==> src/rtl/dmem_readout_streamer_pkg.sv <==
// Shared types and default geometry for the dmem readout streamer.
// Optional feature macro used by the top: READOUT_CHECKSUM_EN.
package dmem_readout_pkg;

   localparam int DMEM_S    = 32;
   localparam int DMEM_SIZE = 30015;

   typedef enum logic [1:0] {
      IDLE  = 2'd0,
      RUN   = 2'd1,
      DRAIN = 2'd2,
      FIN   = 2'd3
   } state_t;

   typedef struct packed {
      logic [DMEM_S-1:0] data;
      logic              last;
   } fifo_entry_t;

endpackage

==> src/rtl/dmem_readout_streamer_fifo.sv <==
// Small show-ahead synchronous FIFO; the head entry is visible while not empty
// and stays put until popped.
module readout_fifo
   import dmem_readout_pkg::*;
#(
   parameter int  DEPTH = 2,
   parameter type T     = fifo_entry_t
) (
   input  logic                   clk,
   input  logic                   rst_n,
   input  logic                   push,
   input  T                       push_data,
   input  logic                   pop,
   output T                       head,
   output logic [$clog2(DEPTH):0] count,
   output logic                   full,
   output logic                   empty
);

   localparam int AW = $clog2(DEPTH);

   T               mem_reg [DEPTH];
   logic [AW-1:0]  wr_ptr_reg;
   logic [AW-1:0]  rd_ptr_reg;
   logic [AW:0]    count_reg;
   logic           do_push;
   logic           do_pop;

   assign empty   = (count_reg == '0);
   assign full    = (count_reg == (AW+1)'(DEPTH));
   assign do_pop  = pop & ~empty;
   // A push into a full FIFO is fine when the head leaves in the same cycle.
   assign do_push = push & (~full | do_pop);
   assign head    = mem_reg[rd_ptr_reg];
   assign count   = count_reg;

   always_ff @(posedge clk) begin
      if (do_push) begin
         mem_reg[wr_ptr_reg] <= push_data;
      end
   end

   always_ff @(posedge clk or negedge rst_n) begin
      if (!rst_n) begin
         wr_ptr_reg <= '0;
         rd_ptr_reg <= '0;
         count_reg  <= '0;
      end else begin
         if (do_push) begin
            wr_ptr_reg <= wr_ptr_reg + AW'(1);
         end
         if (do_pop) begin
            rd_ptr_reg <= rd_ptr_reg + AW'(1);
         end
         case ({do_push, do_pop})
            2'b10:   count_reg <= count_reg + (AW+1)'(1);
            2'b01:   count_reg <= count_reg - (AW+1)'(1);
            default: count_reg <= count_reg;
         endcase
      end
   end

endmodule

==> src/rtl/dmem_readout_streamer.sv <==
// Streams a contiguous dmem word range out over valid/ready with last marking.
// Define READOUT_CHECKSUM_EN to add a running sum of streamed words on csum.
module dmem_readout_streamer
   import dmem_readout_pkg::*;
#(
   parameter int S          = DMEM_S,
   parameter int SIZE       = DMEM_SIZE,
   parameter int FIFO_DEPTH = 2
) (
   input  logic         clk,
   input  logic         rst_n,
   input  logic         start,
   input  logic [S-1:0] base_addr,
   input  logic [S-1:0] word_count,
   output logic         busy,
   output logic         done,
   output logic         err,
   output logic         mem_re,
   output logic [S-1:0] mem_addr,
   input  logic [S-1:0] mem_rdata,
   output logic         out_valid,
   input  logic         out_ready,
   output logic [S-1:0] out_data,
   output logic         out_last
`ifdef READOUT_CHECKSUM_EN
   ,
   output logic [S-1:0] csum
`endif
);

   localparam int CW = $clog2(FIFO_DEPTH) + 1;

   typedef struct packed {
      logic [S-1:0] data;
      logic         last;
   } entry_t;

   state_t        state_reg;
   state_t        state_next;
   logic [S-1:0]  base_reg;
   logic [S-1:0]  count_reg;
   logic [S-1:0]  idx_reg;
   logic          inflight_reg;
   logic          inflight_last_reg;
   logic          err_reg;

   logic [S:0]    end_addr;
   logic          reject;
   logic          accept;
   logic          pop;
   logic          issue_last;
   logic [CW:0]   occupancy;
   entry_t        push_entry;
   entry_t        head;
   logic [CW-1:0] fifo_count;
   logic          fifo_full;
   logic          fifo_empty;

   assign end_addr   = {1'b0, base_addr} + {1'b0, word_count};
   assign reject     = (word_count == '0) || (end_addr > (S+1)'(SIZE));
   assign accept     = (state_reg == IDLE) && start && !reject;
   assign pop        = out_valid & out_ready;
   assign issue_last = (idx_reg == count_reg - S'(1));
   // A word popped this cycle frees its slot in time for the read issued now.
   assign occupancy  = (CW+1)'(fifo_count) + (CW+1)'(inflight_reg) - (CW+1)'(pop);

   always_comb begin
      state_next = state_reg;
      mem_re     = 1'b0;
      case (state_reg)
         IDLE: begin
            if (start) begin
               state_next = reject ? FIN : RUN;
            end
         end
         RUN: begin
            if ((idx_reg < count_reg) && (occupancy < (CW+1)'(FIFO_DEPTH)) &&
                (!fifo_full || pop)) begin
               mem_re = 1'b1;
               if (issue_last) begin
                  state_next = DRAIN;
               end
            end
         end
         DRAIN: begin
            if (pop && head.last) begin
               state_next = FIN;
            end
         end
         FIN:     state_next = IDLE;
         default: state_next = IDLE;
      endcase
   end

   always_ff @(posedge clk or negedge rst_n) begin
      if (!rst_n) begin
         state_reg         <= IDLE;
         base_reg          <= '0;
         count_reg         <= '0;
         idx_reg           <= '0;
         inflight_reg      <= 1'b0;
         inflight_last_reg <= 1'b0;
         err_reg           <= 1'b0;
      end else begin
         state_reg         <= state_next;
         err_reg           <= (state_reg == IDLE) && start && reject && (word_count != '0);
         inflight_reg      <= mem_re;
         inflight_last_reg <= mem_re & issue_last;
         if (accept) begin
            base_reg  <= base_addr;
            count_reg <= word_count;
            idx_reg   <= '0;
         end else if (mem_re) begin
            idx_reg <= idx_reg + S'(1);
         end
      end
   end

   assign push_entry = '{data: mem_rdata, last: inflight_last_reg};

   readout_fifo #(
      .DEPTH (FIFO_DEPTH),
      .T     (entry_t)
   ) u_fifo (
      .clk       (clk),
      .rst_n     (rst_n),
      .push      (inflight_reg),
      .push_data (push_entry),
      .pop       (pop),
      .head      (head),
      .count     (fifo_count),
      .full      (fifo_full),
      .empty     (fifo_empty)
   );

   assign busy      = (state_reg != IDLE);
   assign done      = (state_reg == FIN);
   assign err       = err_reg;
   assign mem_addr  = mem_re ? (base_reg + idx_reg) : '0;
   assign out_valid = !fifo_empty;
   assign out_data  = out_valid ? head.data : '0;
   assign out_last  = out_valid & head.last;

`ifdef READOUT_CHECKSUM_EN
   logic [S-1:0] csum_reg;

   // Cleared by any start taken in IDLE, including rejected requests.
   always_ff @(posedge clk or negedge rst_n) begin
      if (!rst_n) begin
         csum_reg <= '0;
      end else if ((state_reg == IDLE) && start) begin
         csum_reg <= '0;
      end else if (pop) begin
         csum_reg <= csum_reg + out_data;
      end
   end

   assign csum = csum_reg;
`endif

endmodule

==> config.mk <==
export PLATFORM = ihp-sg13g2
export DESIGN_NAME = dmem_readout_streamer
export DESIGN_NICKNAME = d
export VERILOG_FILES = /design/src/rtl/dmem_readout_streamer_pkg.sv /design/src/rtl/dmem_readout_streamer_fifo.sv /design/src/rtl/dmem_readout_streamer.sv
export SDC_FILE = /design/constraint.sdc
export NUM_CORES = 1
export LEC_CHECK = 0
export BUFFER_PORTS_ARGS = -buffer_cell sg13g2_buf_2
export CAP_MARGIN = 20
export CORE_ASPECT_RATIO = 1.4
export CORE_MARGIN = 24
export CORE_UTILIZATION = 55
export CTS_CLUSTER_DIAMETER = 40
export DETAILED_ROUTE_END_ITERATION = 8
export PLACE_DENSITY_LB_ADDON = 0.3
export SYNTH_ARGS = -nofsm -noshare
export SYNTH_HDL_FRONTEND = slang
export SYNTH_SLANG_ARGS = --single-unit
==> constraint.sdc <==
create_clock -name clk -period 6.3 [get_ports clk]
set_input_delay 0 -clock clk [delete_from_list [all_inputs] [get_ports clk]]
set_output_delay 0 -clock clk [all_outputs]
set_load 0.05 [all_outputs]
* Yosys cells after proc, flatten, opt, wreduce, memory -nomap -nowiden *
Memories as Yosys holds them, arrays and structs flattened.
Cells that the tools add are included.

operators by class
  $add $sub $neg = 10
  magnitude comparators = 3
  eq/ne operators = 11
  mux-type cells = 15
  bitwise logic cells = 8
  reduce and logical (&&, ||, !) cells = 20

operator list
  operator                 number
  $mux W32                 4
  $add A32 B32 Y33         1
  $gt A33 B15 Y1 const B   1
  $add A32 B1 Y32 const B  1
  $add A32 B32 Y32         1
  $eq A32 B32 Y1           1
  $logic_not A32 Y1        1
  $lt A32 B32 Y1           1
  $reduce_bool A32 Y1      1
  $sub A32 B1 Y32 const B  1
  $mux W2                  5
  $eq A2 B2 Y1 const B     4
  $ne A2 B2 Y1 const B     4
  $pmux W2 S4              1
  $logic_and A1 B1 Y1      7
  $reduce_bool A2 Y1       3
  $and A1 B1 Y1            5
  $eq A2 B1 Y1 const B     2
  $logic_not A2 Y1         2
  $mux W1                  4
  $pmux W2 S2              1
  $reduce_and A4 Y1        1
  $add A2 B1 Y3            1
  $logic_not A1 Y1         3
  8 further kinds          11

storage, ports and cells
  register bits = 105
  RAM bits = 66
  bits of input ports = 100
  output and inout bits = 70
  word-level logic and storage cells = 78
  memories = 1

memories
  name            depth  bits a word  read ports  clocked after memory_dff  wr ports  RTL line                          text
  u_fifo.mem_reg  2      33           1           0                         1         dmem_readout_streamer_fifo.sv:22  T mem_reg [DEPTH];

* Longest topological paths before layout *
Gate-level depths: netlist (run 1).

  depth in word-level cells = 11
  depth in mapped cells = 23
  mapped depth without buffers = 16

* Modules after synthesis *
A second synthesis (run 1) with hierarchy kept.

unflattened totals
  cells, all modules = 1,607
  area, all modules = 23,655.0 µm²

modules (own cells, without submodules)
  module                 instances  cells each  area an instance (µm²)  seq. area each (µm²)
  dmem_readout_streamer  1          1,404       17,856.2                4,947.9
  readout_fifo           1          203         5,798.8                 3,429.2

* Least setup slack after synthesis (run 1) *
No wires, ideal clock.

  path type = reg-to-output
  start = register idx_reg[10]
  end = output mem_addr[30]
  data arrival time = 2.601 ns
  required time = 6.300 ns
  path slack = 3.699 ns
  cell stages (with the launch flop) = 21
  buffers on the path = 4
  cell sequence = dfrbpq_1 -> buf_8 -> xnor2_1 -> or4_1 -> nand4_1 -> nand2b_1 -> o21ai_1 -> a21o_1 -> buf_4 -> a221oi_1 -> or4_1 -> a221oi_1 -> buf_2 -> o21ai_1 -> buf_2 -> o21ai_1 -> a21o_1 -> nor3_2 -> o21ai_1 -> nand3_1 -> a21oi_1

between the ends
  cells in the longest elaborated chain, start to end = 6
  elaborated cells on any way between the ends = 7

ends and longest elaborated chain
  item                               RTL line                      text
  from (decl)                        dmem_readout_streamer.sv:42   logic [S-1:0] idx_reg;
  from (signal assigned)             dmem_readout_streamer.sv:114  idx_reg <= idx_reg + S'(1);
  $lt A32 B32 Y1                     dmem_readout_streamer.sv:77   if ((idx_reg < count_reg) && (occupancy < (CW+1)'(FIFO_DEPTH)) &&
  $logic_and A1 B1 Y1 (2 in series)  dmem_readout_streamer.sv:77
  $mux W1                            dmem_readout_streamer.sv:77
  $mux W1                            dmem_readout_streamer.sv:70   case (state_reg)
  $mux W32 *                         dmem_readout_streamer.sv:139  assign mem_addr = mem_re ? (base_reg + idx_reg) : '0;
  to (decl)                          dmem_readout_streamer.sv:19   output logic [S-1:0] mem_addr,

Mark *: on every way between the ends. The rest lies on a longest branch, timed or not.

* Worst setup path in the final report (run 1) *
  start = input word_count[3]
  end = register idx_reg[27]

between the ends
  cells in the longest elaborated chain, start to end = 6
  elaborated cells on any way between the ends = 8

ends and longest elaborated chain
  item                                                   RTL line                     text
  from (decl)                                            dmem_readout_streamer.sv:14  input logic [S-1:0] word_count,
  $add A32 B32 Y33                                       dmem_readout_streamer.sv:59  assign end_addr = {1'b0, base_addr} + {1'b0, word_count};
  $gt A33 B15 Y1                                         dmem_readout_streamer.sv:60  assign reject = (word_count == '0) || (end_addr > (S+1)'(SIZE));
  $logic_or A1 B1 Y1 *                                   dmem_readout_streamer.sv:60
  $logic_not A1 Y1 *                                     dmem_readout_streamer.sv:61  assign accept = (state_reg == IDLE) && start && !reject;
  $logic_and A1 B1 Y1 *                                  dmem_readout_streamer.sv:61
  $mux W32 / $reduce_bool A2 Y1 (equally long branches)  -

Marks and branches as above.
A chain may end at the register's enable or synchronous reset.

==> results of run 1 <==
[cells in the final DEF (no fill, tap or decap), types with 5 or more instances in the layout]
master / Yosys / layout
nor2_1: 190 / 190
dfrbpq_1: 171 / 171
buf_2: 24 / 169
nand2_1: 121 / 121
a21oi_1: 109 / 109
o21ai_1: 108 / 108
mux2_1: 108 / 108
xnor2_1: 89 / 89
inv_1: 77 / 88
buf_1: 137 / 86
nand2b_1: 70 / 70
tiehi: 1 / 66
dlygate4sd3_1: 0 / 64
nor2b_1: 61 / 61
xor2_1: 53 / 53
and2_1: 38 / 38
nor3_1: 35 / 35
a22oi_1: 33 / 33
nor4_1: 33 / 33
buf_8: 25 / 33
nand3_1: 30 / 30
a221oi_1: 29 / 29
a21o_1: 23 / 23
nand4_1: 22 / 22
or2_1: 18 / 18
buf_16: 6 / 16
nand3b_1: 9 / 9
and4_1: 7 / 7
or3_1: 6 / 6
and3_1: 5 / 5
nor4_2: 5 / 5
[worst paths after layout]
path                                          start                         to  depth (start not counted)  slack, ns
setup / recovery                      word_count[3]    idx_reg[27]$_DFFE_PN0P_                         23       2.35
hold / removal                       word_count[13]  count_reg[13]$_DFFE_PN0P_                          3       0.04
setup reg to reg           count_reg[1]$_DFFE_PN0P_   state_reg[0]$_DFFE_PN0P_                         16       3.22
hold reg to reg            base_reg[31]$_DFFE_PN0P_   base_reg[31]$_DFFE_PN0P_                          1       0.28
max in group asynchronous                     rst_n  count_reg[25]$_DFFE_PN0P_                          7       4.87
min in group asynchronous                     rst_n   base_reg[12]$_DFFE_PN0P_                          2       0.22
[layout make-up]
type                       count  area (µm²)  area share
clock inverter                11        59.9     0.00221
timing repair buffer         319        3200       0.118
inverter                      79         434      0.0160
sequential                   171        8380       0.310
tie                           66         479      0.0177
clock buffer                  49        1500      0.0556
multi-input combinational   1224       13000       0.480
[power breakdown]
part | switching (µW) | internal [µW]
combinational | 157 | 132
clock | 355 | 758
sequential | 2.24 | 1460
[kinds of logic (layout without fill, tap and decap cells)]
family,Yosys count,count (layout),synth area share
AOI/OAI and AO/OA,308,308,0.130
xor gates and xnor gates,142,142,0.0854
buffers and inverters,288,458,0.114
DFF,171,171,0.347
muxes,110,110,0.0836
other,1,66,0.000301
and+or+nand+nor,664,664,0.240
[per-stage QoR]
stage	setup slack [ns]	cells
after floorplan	3.70	1749
after CTS	2.46	1919
final	2.35	1919
after global routing	2.00	1919
after global placement	2.56	1795
after detailed placement	2.44	1795
[per-layer routing]
layer | wire length (µm) | share of wire
Metal5 | 0 | 0
Metal2 | 27000 | 0.54
Metal3 | 20000 | 0.40
Metal4 | 2910 | 0.058
[repair_timing]
action | 4_1_cts | 5_1_grt
hold endpoints to repair | 105 | 0
setup buffers | 0 | 0
hold buffers | 64 | 0
[worst max-delay path, cell delays in order]
cell           delay [ns]
dlygate4sd3_1        0.36
buf_2                0.11
a22oi_1              0.09
o21ai_1              0.06
a21o_2               0.15
a221oi_1             0.29
nor2_2               0.10
a221oi_1             0.16
or3_1                0.19
a22oi_1              0.18
a221oi_1             0.43
a221oi_1             0.27
a221oi_1             0.14
nor4_1               0.10
nor2b_2              0.06
nand4_1              0.15
nor4_2               0.28
buf_1                0.24
buf_1                0.20
buf_1                0.17
buf_1                0.18
buf_1                0.20
nor2_1               0.07
==> qor.csv, run 1 <==
metric;value;unit
crit path time final;3.95;ns
gr usage total;0.0971;
status;complete, but fails checks;
clock buffer depth;3;
antenna violations before repair;0;
Rows;64;
sequential area share after synthesis;0.347;
Yosys warnings;1;
diode count;0;
fmax;253;MHz
GRT overflow;0;
final setup violation count;0;
Port Buffers;169;
max-fanout violation count;1;
wire per inst;26.0;µm
CTS tree;built;
top-area cell type share of the netlist area;0.347;
drt drc;0;
grt Metal4 use;0.00544;
DIE AREA;66600;µm²
Synth-to-Final Area Change;12.1;%
Setup Crit Path Kind;primary input to flip-flop;
unrepaired setup endpoints after global routing;no;
ys flop type;dfrbpq_1;
pin count of the biggest net entering global routing;17;
syn avg cell area;14.3;µm²
CTS Root Cell;buf_8;
GRT Metal3 Usage;0.137;
Vias;12000;
CP endpoint kind;flip-flop;
Final Hold Vio Count;0;
DRT Pass-1 Iters;4;
worst-skew pair later-pin latency;0.37;ns
Core Region;42700;µm²
CTS sink cnt;171;
post-route cell area;27000;µm²
#FFs+latches synth;171;
Routed Wire Length;49900;µm
Worst Path Required;6.55;ns
first-pass GRT wire length;77400;µm
number of global-route vias before repair;11600;
Post-Syn Instances;1684;
GP Congestion;0.544;
worst vdd ir;0.00267;V
Rel. slew slack;0.800;
Reg clk slew, reported paths;0.03;ns
drt initial violations;797;
Die W;225;µm
Static Leakage;1.15;µW
Metal2 Use GR;0.260;
worst hold path class;primary input to flip-flop;
slew of the pin with the lowest slew margin;0.501;ns
Well Taps;0;
PwrDens;106;nW/µm²
cell accounting for the most synthesized area;dfrbpq_1;
GR peak layer;Metal2;
initial core utilization;0.565;
WHS;0.0361;ns
power consumption;2860;µW
most frequent cells after synthesis;nor2_1, dfrbpq_1, buf_1;
Resize count post-CTS;0;
cell with the most instances after synthesis;nor2_1;
Finished Core Util;0.633;
Worst Path Arrival;4.21;ns
clk_skew;0.00917;ns
share of layout cells above drive strength 1;0.127;
Top Ports;170;
Max-cap violations;0;
Post-Syn Area;24100;µm²
Final Net Count;2010;
Netlist cell types;44;
H-tree lvl count;5;
CP max FO;8;
total negative slack;0;ns
Routed Antenna Nets;0;
dpl cell area;24400;µm²
failing checks;fanout limit;
final worst-path cycle share;0.628;
Num CTS Buffers;49;
die height;296;µm
top post-synthesis cells by area;dfrbpq_1, mux2_1, nor2_1, xnor2_1, buf_1;
Worst setup SP type;primary input;
HPWL Detailed;39000;µm
filler instances;2191;
max FFs per register;66;
drt via density;6.23;
max-slew violation count;0;
No activity file was read; power rests on OpenSTA's default activity.
==> run 2: changes to the inputs <==
Clock period 6.3 ns to 3.4 ns, I/O delays scaled along.
==> run 2 against run 1 <==
Net effect:
- the run still ends with fanout limit unresolved
- global-route usage increased by 0.27 points
- largest power group unchanged
- routed wire length increased by 2.2%
- critical endpoint is now mem_addr[31]
- clock power increased by 87%
- combinational power increased by 88%
- cell count increased by 1.5%
==> qor.csv, run 2 (same netlist as run 1, synthesis figures left out) <==
metric;value;unit;change
Hold Path Origin;word_count[13];;
Final Net Count;2039;;+1.4%
failing checks;fanout limit;;
number of global-route vias before repair;11500;;-0.72%
Setup Crit Path Kind;flip-flop to output port;;
Routed Antenna Nets;0;;unchanged
PwrDens;195;nW/µm²;+84%
Worst Path Required;3.40;ns;-3.15 ns
die height;296;µm;unchanged
Reg clk slew, reported paths;0.03;ns;about the same
Rel. slew slack;0.833;;+0.0330
pin count of the biggest net entering global routing;17;;unchanged
initial core utilization;0.565;;unchanged
fmax;315;MHz;
Routed Wire Length;50900;µm;+2.2%
clock buffer depth;3;;unchanged
slew of the pin with the lowest slew margin;0.419;ns;-0.0827 ns
filler instances;2140;;-2.3%
Well Taps;0;;unchanged
worst vdd ir;0.00421;V;+58%
Die W;225;µm;unchanged
Worst setup SP type;flip-flop;;
share of layout cells above drive strength 1;0.136;;+0.00837
first-pass GRT wire length;78900;µm;+2.0%
max-slew violation count;0;;unchanged
Top Ports;170;;unchanged
wire per inst;26.1;µm;+0.66%
commonest non-fill, non-tap cell in the layout;nor2_1;;
CTS Root Cell;buf_8;;
Synth-to-Final Area Change;13.4;%;
post-route cell area;27400;µm²;+1.2%
Setup crit start;base_reg[11]$_DFFE_PN0P_;;
diode count;0;;unchanged
HPWL Detailed;39800;µm;+2.0%
CP max FO;6;;-2
RR Startpoint;idx_reg[2]$_DFFE_PN0P_;;
Core Region;42700;µm²;unchanged
DRT Pass-1 Iters;5;;+1
drt via density;6.13;;-1.6%
Port Buffers;169;;unchanged
GRT overflow;0;;unchanged
CTS sink cnt;171;;unchanged
Worst Path Arrival;3.17;ns;-1.04 ns
max FFs per register;66;;unchanged
final worst-path cycle share;0.933;;
CTS tree;built;;
crit path time final;3.17;ns;
Rows;64;;unchanged
Max-cap violations;0;;unchanged
drt drc;0;;unchanged
dpl cell area;24600;µm²;+0.58%
post-route insts no fill;1948;;+1.5%
clk_skew;0.0383;ns;+0.0291 ns
worst-skew pair later-pin latency;0.40;ns;+0.03 ns
GP Congestion;0.534;;-1.8%
H-tree lvl count;5;;unchanged
Static Leakage;1.14;µW;-0.84%
commonest cells after routing, fill and taps aside;nor2_1, buf_2, dfrbpq_1, nand2_1;;
status;complete, but fails checks;;
drt initial violations;750;;-5.9%
gr usage total;0.0997;;+0.00267
antenna violations before repair;0;;unchanged
final setup violation count;0;;unchanged
Vias;11900;;-0.10%
Final Hold Vio Count;0;;unchanged
max-fanout violation count;1;;unchanged
DIE AREA;66600;µm²;unchanged
CP endpoint kind;output port;;
Num CTS Buffers;49;;unchanged
total negative slack;0;ns;unchanged
Placed Instances;1808;;+0.72%
worst hold path class;primary input to flip-flop;;
-- run 2: timing repair --
item	CTS	global route
hold endpoints to repair	102	0
setup buffers	3	13
pin swaps	2	11
setup endpoints to repair	1	75
gates resized for setup	0	12
hold buffers	64	0
-- run 2: through the flow --
step                      total power, µW   util  setup WS [ns]  hold slack [ns]
after CTS                            5330  0.637          0.111           0.0570
after global placement               3200  0.575          0.347            0.197
after detailed placement             3210  0.575          0.260            0.199
after global routing                 5490  0.640        -0.0188           0.0672
final                                5330  0.640          0.228           0.0818
after floorplan                      3070      -          0.799           0.0899
-- run 2: worst max-delay path, stage by stage (launching register included) --
cell      delay [ns]
dfrbpq_1        0.24
xnor2_1         0.14
buf_1           0.10
nor4_1          0.17
buf_1           0.12
o21ai_1         0.06
a21oi_2         0.11
o21ai_1         0.08
a21o_2          0.17
a221oi_1        0.19
or4_1           0.16
a221oi_1        0.08
buf_2           0.11
buf_1           0.09
o21ai_1         0.10
o21ai_1         0.12
a21o_1          0.17
nor4_2          0.16
o21ai_1         0.10
xnor2_1         0.09
and2_1          0.12
buf_4           0.14
-- run 2: metal layers --
metal / share of wire / routed length, µm / GRT usage / vias to the layer above
Metal5: 0 / 0 / 0 / -
Metal4: 0.055 / 2810 / 0.00648 / 0
Metal3: 0.39 / 20000 / 0.138 / 366
Metal2: 0.55 / 28100 / 0.269 / 5393
Metal1: - / - / - / 6185
-- run 2: where the power goes --
group          internal (µW)  switching [µW]
Combinational            247             295
Sequential              2700            4.53
Clock                   1410             670
Total                   4360             970
-- run 2: final cells by class --
type | count | area [µm²] | area share
repair buffers | 348 | 3500 | 0.128
flip-flops and latches | 171 | 8380 | 0.306
clock buffers | 49 | 1500 | 0.0550
clock inverters | 11 | 59.9 | 0.00219
multi-input cells | 1224 | 13000 | 0.475
tie cells | 66 | 479 | 0.0175
inverters | 79 | 434 | 0.0158
-- run 2: path summary, 6_finish.rpt --
kind                                              to  slack (ns)  cells after the start
min reg2reg                 base_reg[31]$_DFFE_PN0P_        0.28                      1
max reg2reg                  idx_reg[31]$_DFFE_PN0P_        0.38                     16
min in group asynchronous   base_reg[12]$_DFFE_PN0P_        0.24                      2
max                                     mem_addr[31]        0.23                     21
max in group asynchronous   base_reg[22]$_DFFE_PN0P_        2.32                      5
min                        count_reg[13]$_DFFE_PN0P_        0.08                      3
==> run 3: changes to the inputs <==
Settings changed: REMOVE_ABC_BUFFERS set to 1.
==> run 3 against run 2 <==
Net effect:
- the flow still finishes with violations (fanout limit)
- first-iteration DRC count up 15%
- routed wire length shrank 0.36%
- cell area fell by 0.40%
- clock power is essentially flat
- clock-buffer cell count unchanged
- register-to-register slack improved by 0.06 ns
- die area unchanged
- hold slack better by 0.0052 ns
- combinational power is 2% lower
- setup slack gained 0.014 ns
- via count up 0.24%
- critical path depth stayed put
- critical path type is now primary input to flip-flop
==> qor.csv, run 3 (same netlist as run 1, synthesis figures left out) <==
metric;value;unit;change
H-tree lvl count;5;;unchanged
Die W;225;µm;unchanged
worst vdd ir;0.00598;V;+42%
Setup Crit Path Kind;primary input to flip-flop;;
Worst setup SP type;primary input;;
Metal2 Routed Length;27200;µm;-3.4%
DIE AREA;66600;µm²;unchanged
crit-path leading delay family;compound AO/OA/AOI/OAI gates;;
Routed Antenna Nets;0;;unchanged
Num CTS Buffers;49;;unchanged
CTS Root Cell;buf_8;;
CP peak stage delay;0.35;ns;+0.11 ns
CP max FO;8;;+2
HPWL Detailed;39100;µm;-1.9%
Worst Path Required;3.65;ns;+0.25 ns
gr usage total;0.0991;;-0.000602
Metal4 wire length;2690;µm;-4.2%
worst hold path class;primary input to flip-flop;;
Top Ports;170;;unchanged
max FFs per register;66;;unchanged
highest routed layer;Metal5;;
Synth-to-Final Area Change;13.0;%;
slowest CP cell;dlygate4sd3_1;;
initial core utilization;0.565;;unchanged
pin count of the biggest net entering global routing;17;;unchanged
ordered list of cells on the worst path;dlygate4sd3_1 > buf_2 > a21oi_1 > nor3_1 > a21o_2 > a221oi_1 > nor2_2 > a221oi_1 > or3_1 > a22oi_1 > a221oi_1 > buf_2 > a221oi_1 > nand2b_1 > a21oi_1 > o21ai_1 > nand4_1 > nor4_2 > buf_1 > buf_1 > mux2_1;;
final worst-path cycle share;0.929;;-0.00412
fmax;317;MHz;+0.44%
failing checks;fanout limit;;
commonest non-fill, non-tap cell in the layout;nor2_1;;
post-route insts no fill;1937;;-0.56%
share of layout cells above drive strength 1;0.133;;-0.00284
Final Hold Vio Count;0;;unchanged
first-pass GRT wire length;78800;µm;-0.18%
clock buffer depth;3;;unchanged
final setup violation count;0;;unchanged
Reg clk slew, reported paths;0.03;ns;about the same
worst-skew pair later-pin latency;0.38;ns;-0.02 ns
Vias;12000;;+0.24%
Well Taps;0;;unchanged
WL Metal3;20900;µm;+4.4%
Port Buffers;169;;unchanged
number of global-route vias before repair;11600;;+0.82%
GP Congestion;0.562;;+5.1%
Routed Wire Length;50800;µm;-0.36%
max-fanout violation count;1;;unchanged
antenna violations before repair;0;;unchanged
status;complete, but fails checks;;
Core Region;42700;µm²;unchanged
PwrDens;195;nW/µm²;+0.14%
unrepaired setup endpoints after global routing;yes;;
Rel. slew slack;0.823;;-0.0104
max-slew violation count;0;;unchanged
Worst Path Arrival;3.41;ns;+0.24 ns
CTS tree;built;;
Crit path buffers/inverters;5;;unchanged
Static Leakage;1.15;µW;+1.4%
CTS sink cnt;171;;unchanged
Critical Path Most Common Cell;a221oi_1;;
drt via density;6.18;;+0.81%
Max-cap violations;0;;unchanged
wire per inst;26.2;µm;+0.20%
Final Net Count;2028;;-0.54%
Finished Core Util;0.638;;-0.00259
die height;296;µm;unchanged
slew of the pin with the lowest slew margin;0.445;ns;+0.0260 ns
total negative slack;0;ns;unchanged
GRT overflow;0;;unchanged
crit path time final;3.16;ns;-0.0140 ns
commonest cells after routing, fill and taps aside;nor2_1, buf_2, dfrbpq_1, nand2_1;;
Rows;64;;unchanged
drt drc;0;;unchanged
drt initial violations;864;;+15%
CP endpoint kind;flip-flop;;
diode count;0;;unchanged
clk_skew;0.00839;ns;-0.0299 ns
Placed Instances;1807;;-0.055%
DRT Pass-1 Iters;5;;unchanged
run 3: changes by cell type in the layout (fill, tap and decap cells not counted), sizes merged:
cell         change
buf             -12
dlygate4sd3      +1
run 3: routing by layer:
layer,GRT usage,up-vias
Metal1,-,6142
Metal3,0.144,388
Metal5,0,-
Metal2,0.263,5439
Metal4,0.00240,4
run 3: final cells by class:
class,instances,area (µm²)
Inverter,79,434
Sequential cell,171,8380
Clock inverter,11,59.9
Multi-Input combinational cell,1224,13000
Fill cell,2115,15500
Clock buffer,49,1500
Tie cell,66,479
Timing Repair Buffer,337,3410
run 3: power by group:
| group | internal [µW] | switching [µW] | total [µW] |
|---|---|---|---|
| registers | 2700 | 5.39 | 2710 |
| logic | 245 | 286 | 531 |
| clock network | 1410 | 669 | 2070 |
| total | 4350 | 960 | 5310 |
run 3: path summary, 6_finish.rpt:
check / from / cells past startpoint / slack [ns] / to
min reg2reg: base_reg[31]$_DFFE_PN0P_ / 1 / 0.28 / base_reg[31]$_DFFE_PN0P_
min: word_count[17] / 5 / 0.09 / err$_DFF_PN0_
max: word_count[0] / 21 / 0.24 / count_reg[3]$_DFFE_PN0P_
max reg2reg: idx_reg[19]$_DFFE_PN0P_ / 17 / 0.44 / idx_reg[30]$_DFFE_PN0P_
min in group asynchronous: rst_n / 2 / 0.23 / base_reg[14]$_DFFE_PN0P_
max in group asynchronous: rst_n / 6 / 2.17 / base_reg[28]$_DFFE_PN0P_
run 3: timing repair:
item | in CTS | in global routing
setup buffers | 0 | 5
endpoints found under the setup margin | 0 | 36
resized for setup | 0 | 8
hold buffers | 65 | 0
endpoints found under the hold margin | 104 | 0
run 3: per-stage QoR:
step | total power (µW) | worst slack, ns | instance area, µm² | hold WS, ns
after global placement | 3190 | 0.294 | 24600 | 0.199
after detailed placement | 3200 | 0.232 | 24600 | 0.199
after CTS | 5310 | 0.0302 | 27200 | 0.0394
final | 5310 | 0.242 | 27300 | 0.0871
after floorplan | 3030 | -1.16 | 22300 | 0.0899
after global routing | 5470 | -0.0336 | 27300 | 0.0752
run 3: tightest hold or removal path, cell delays in order:
cell     delay [ns]
buf_2          0.06
nor4_1         0.04
nand4_1        0.05
nor2_1         0.09
nor3_1         0.13
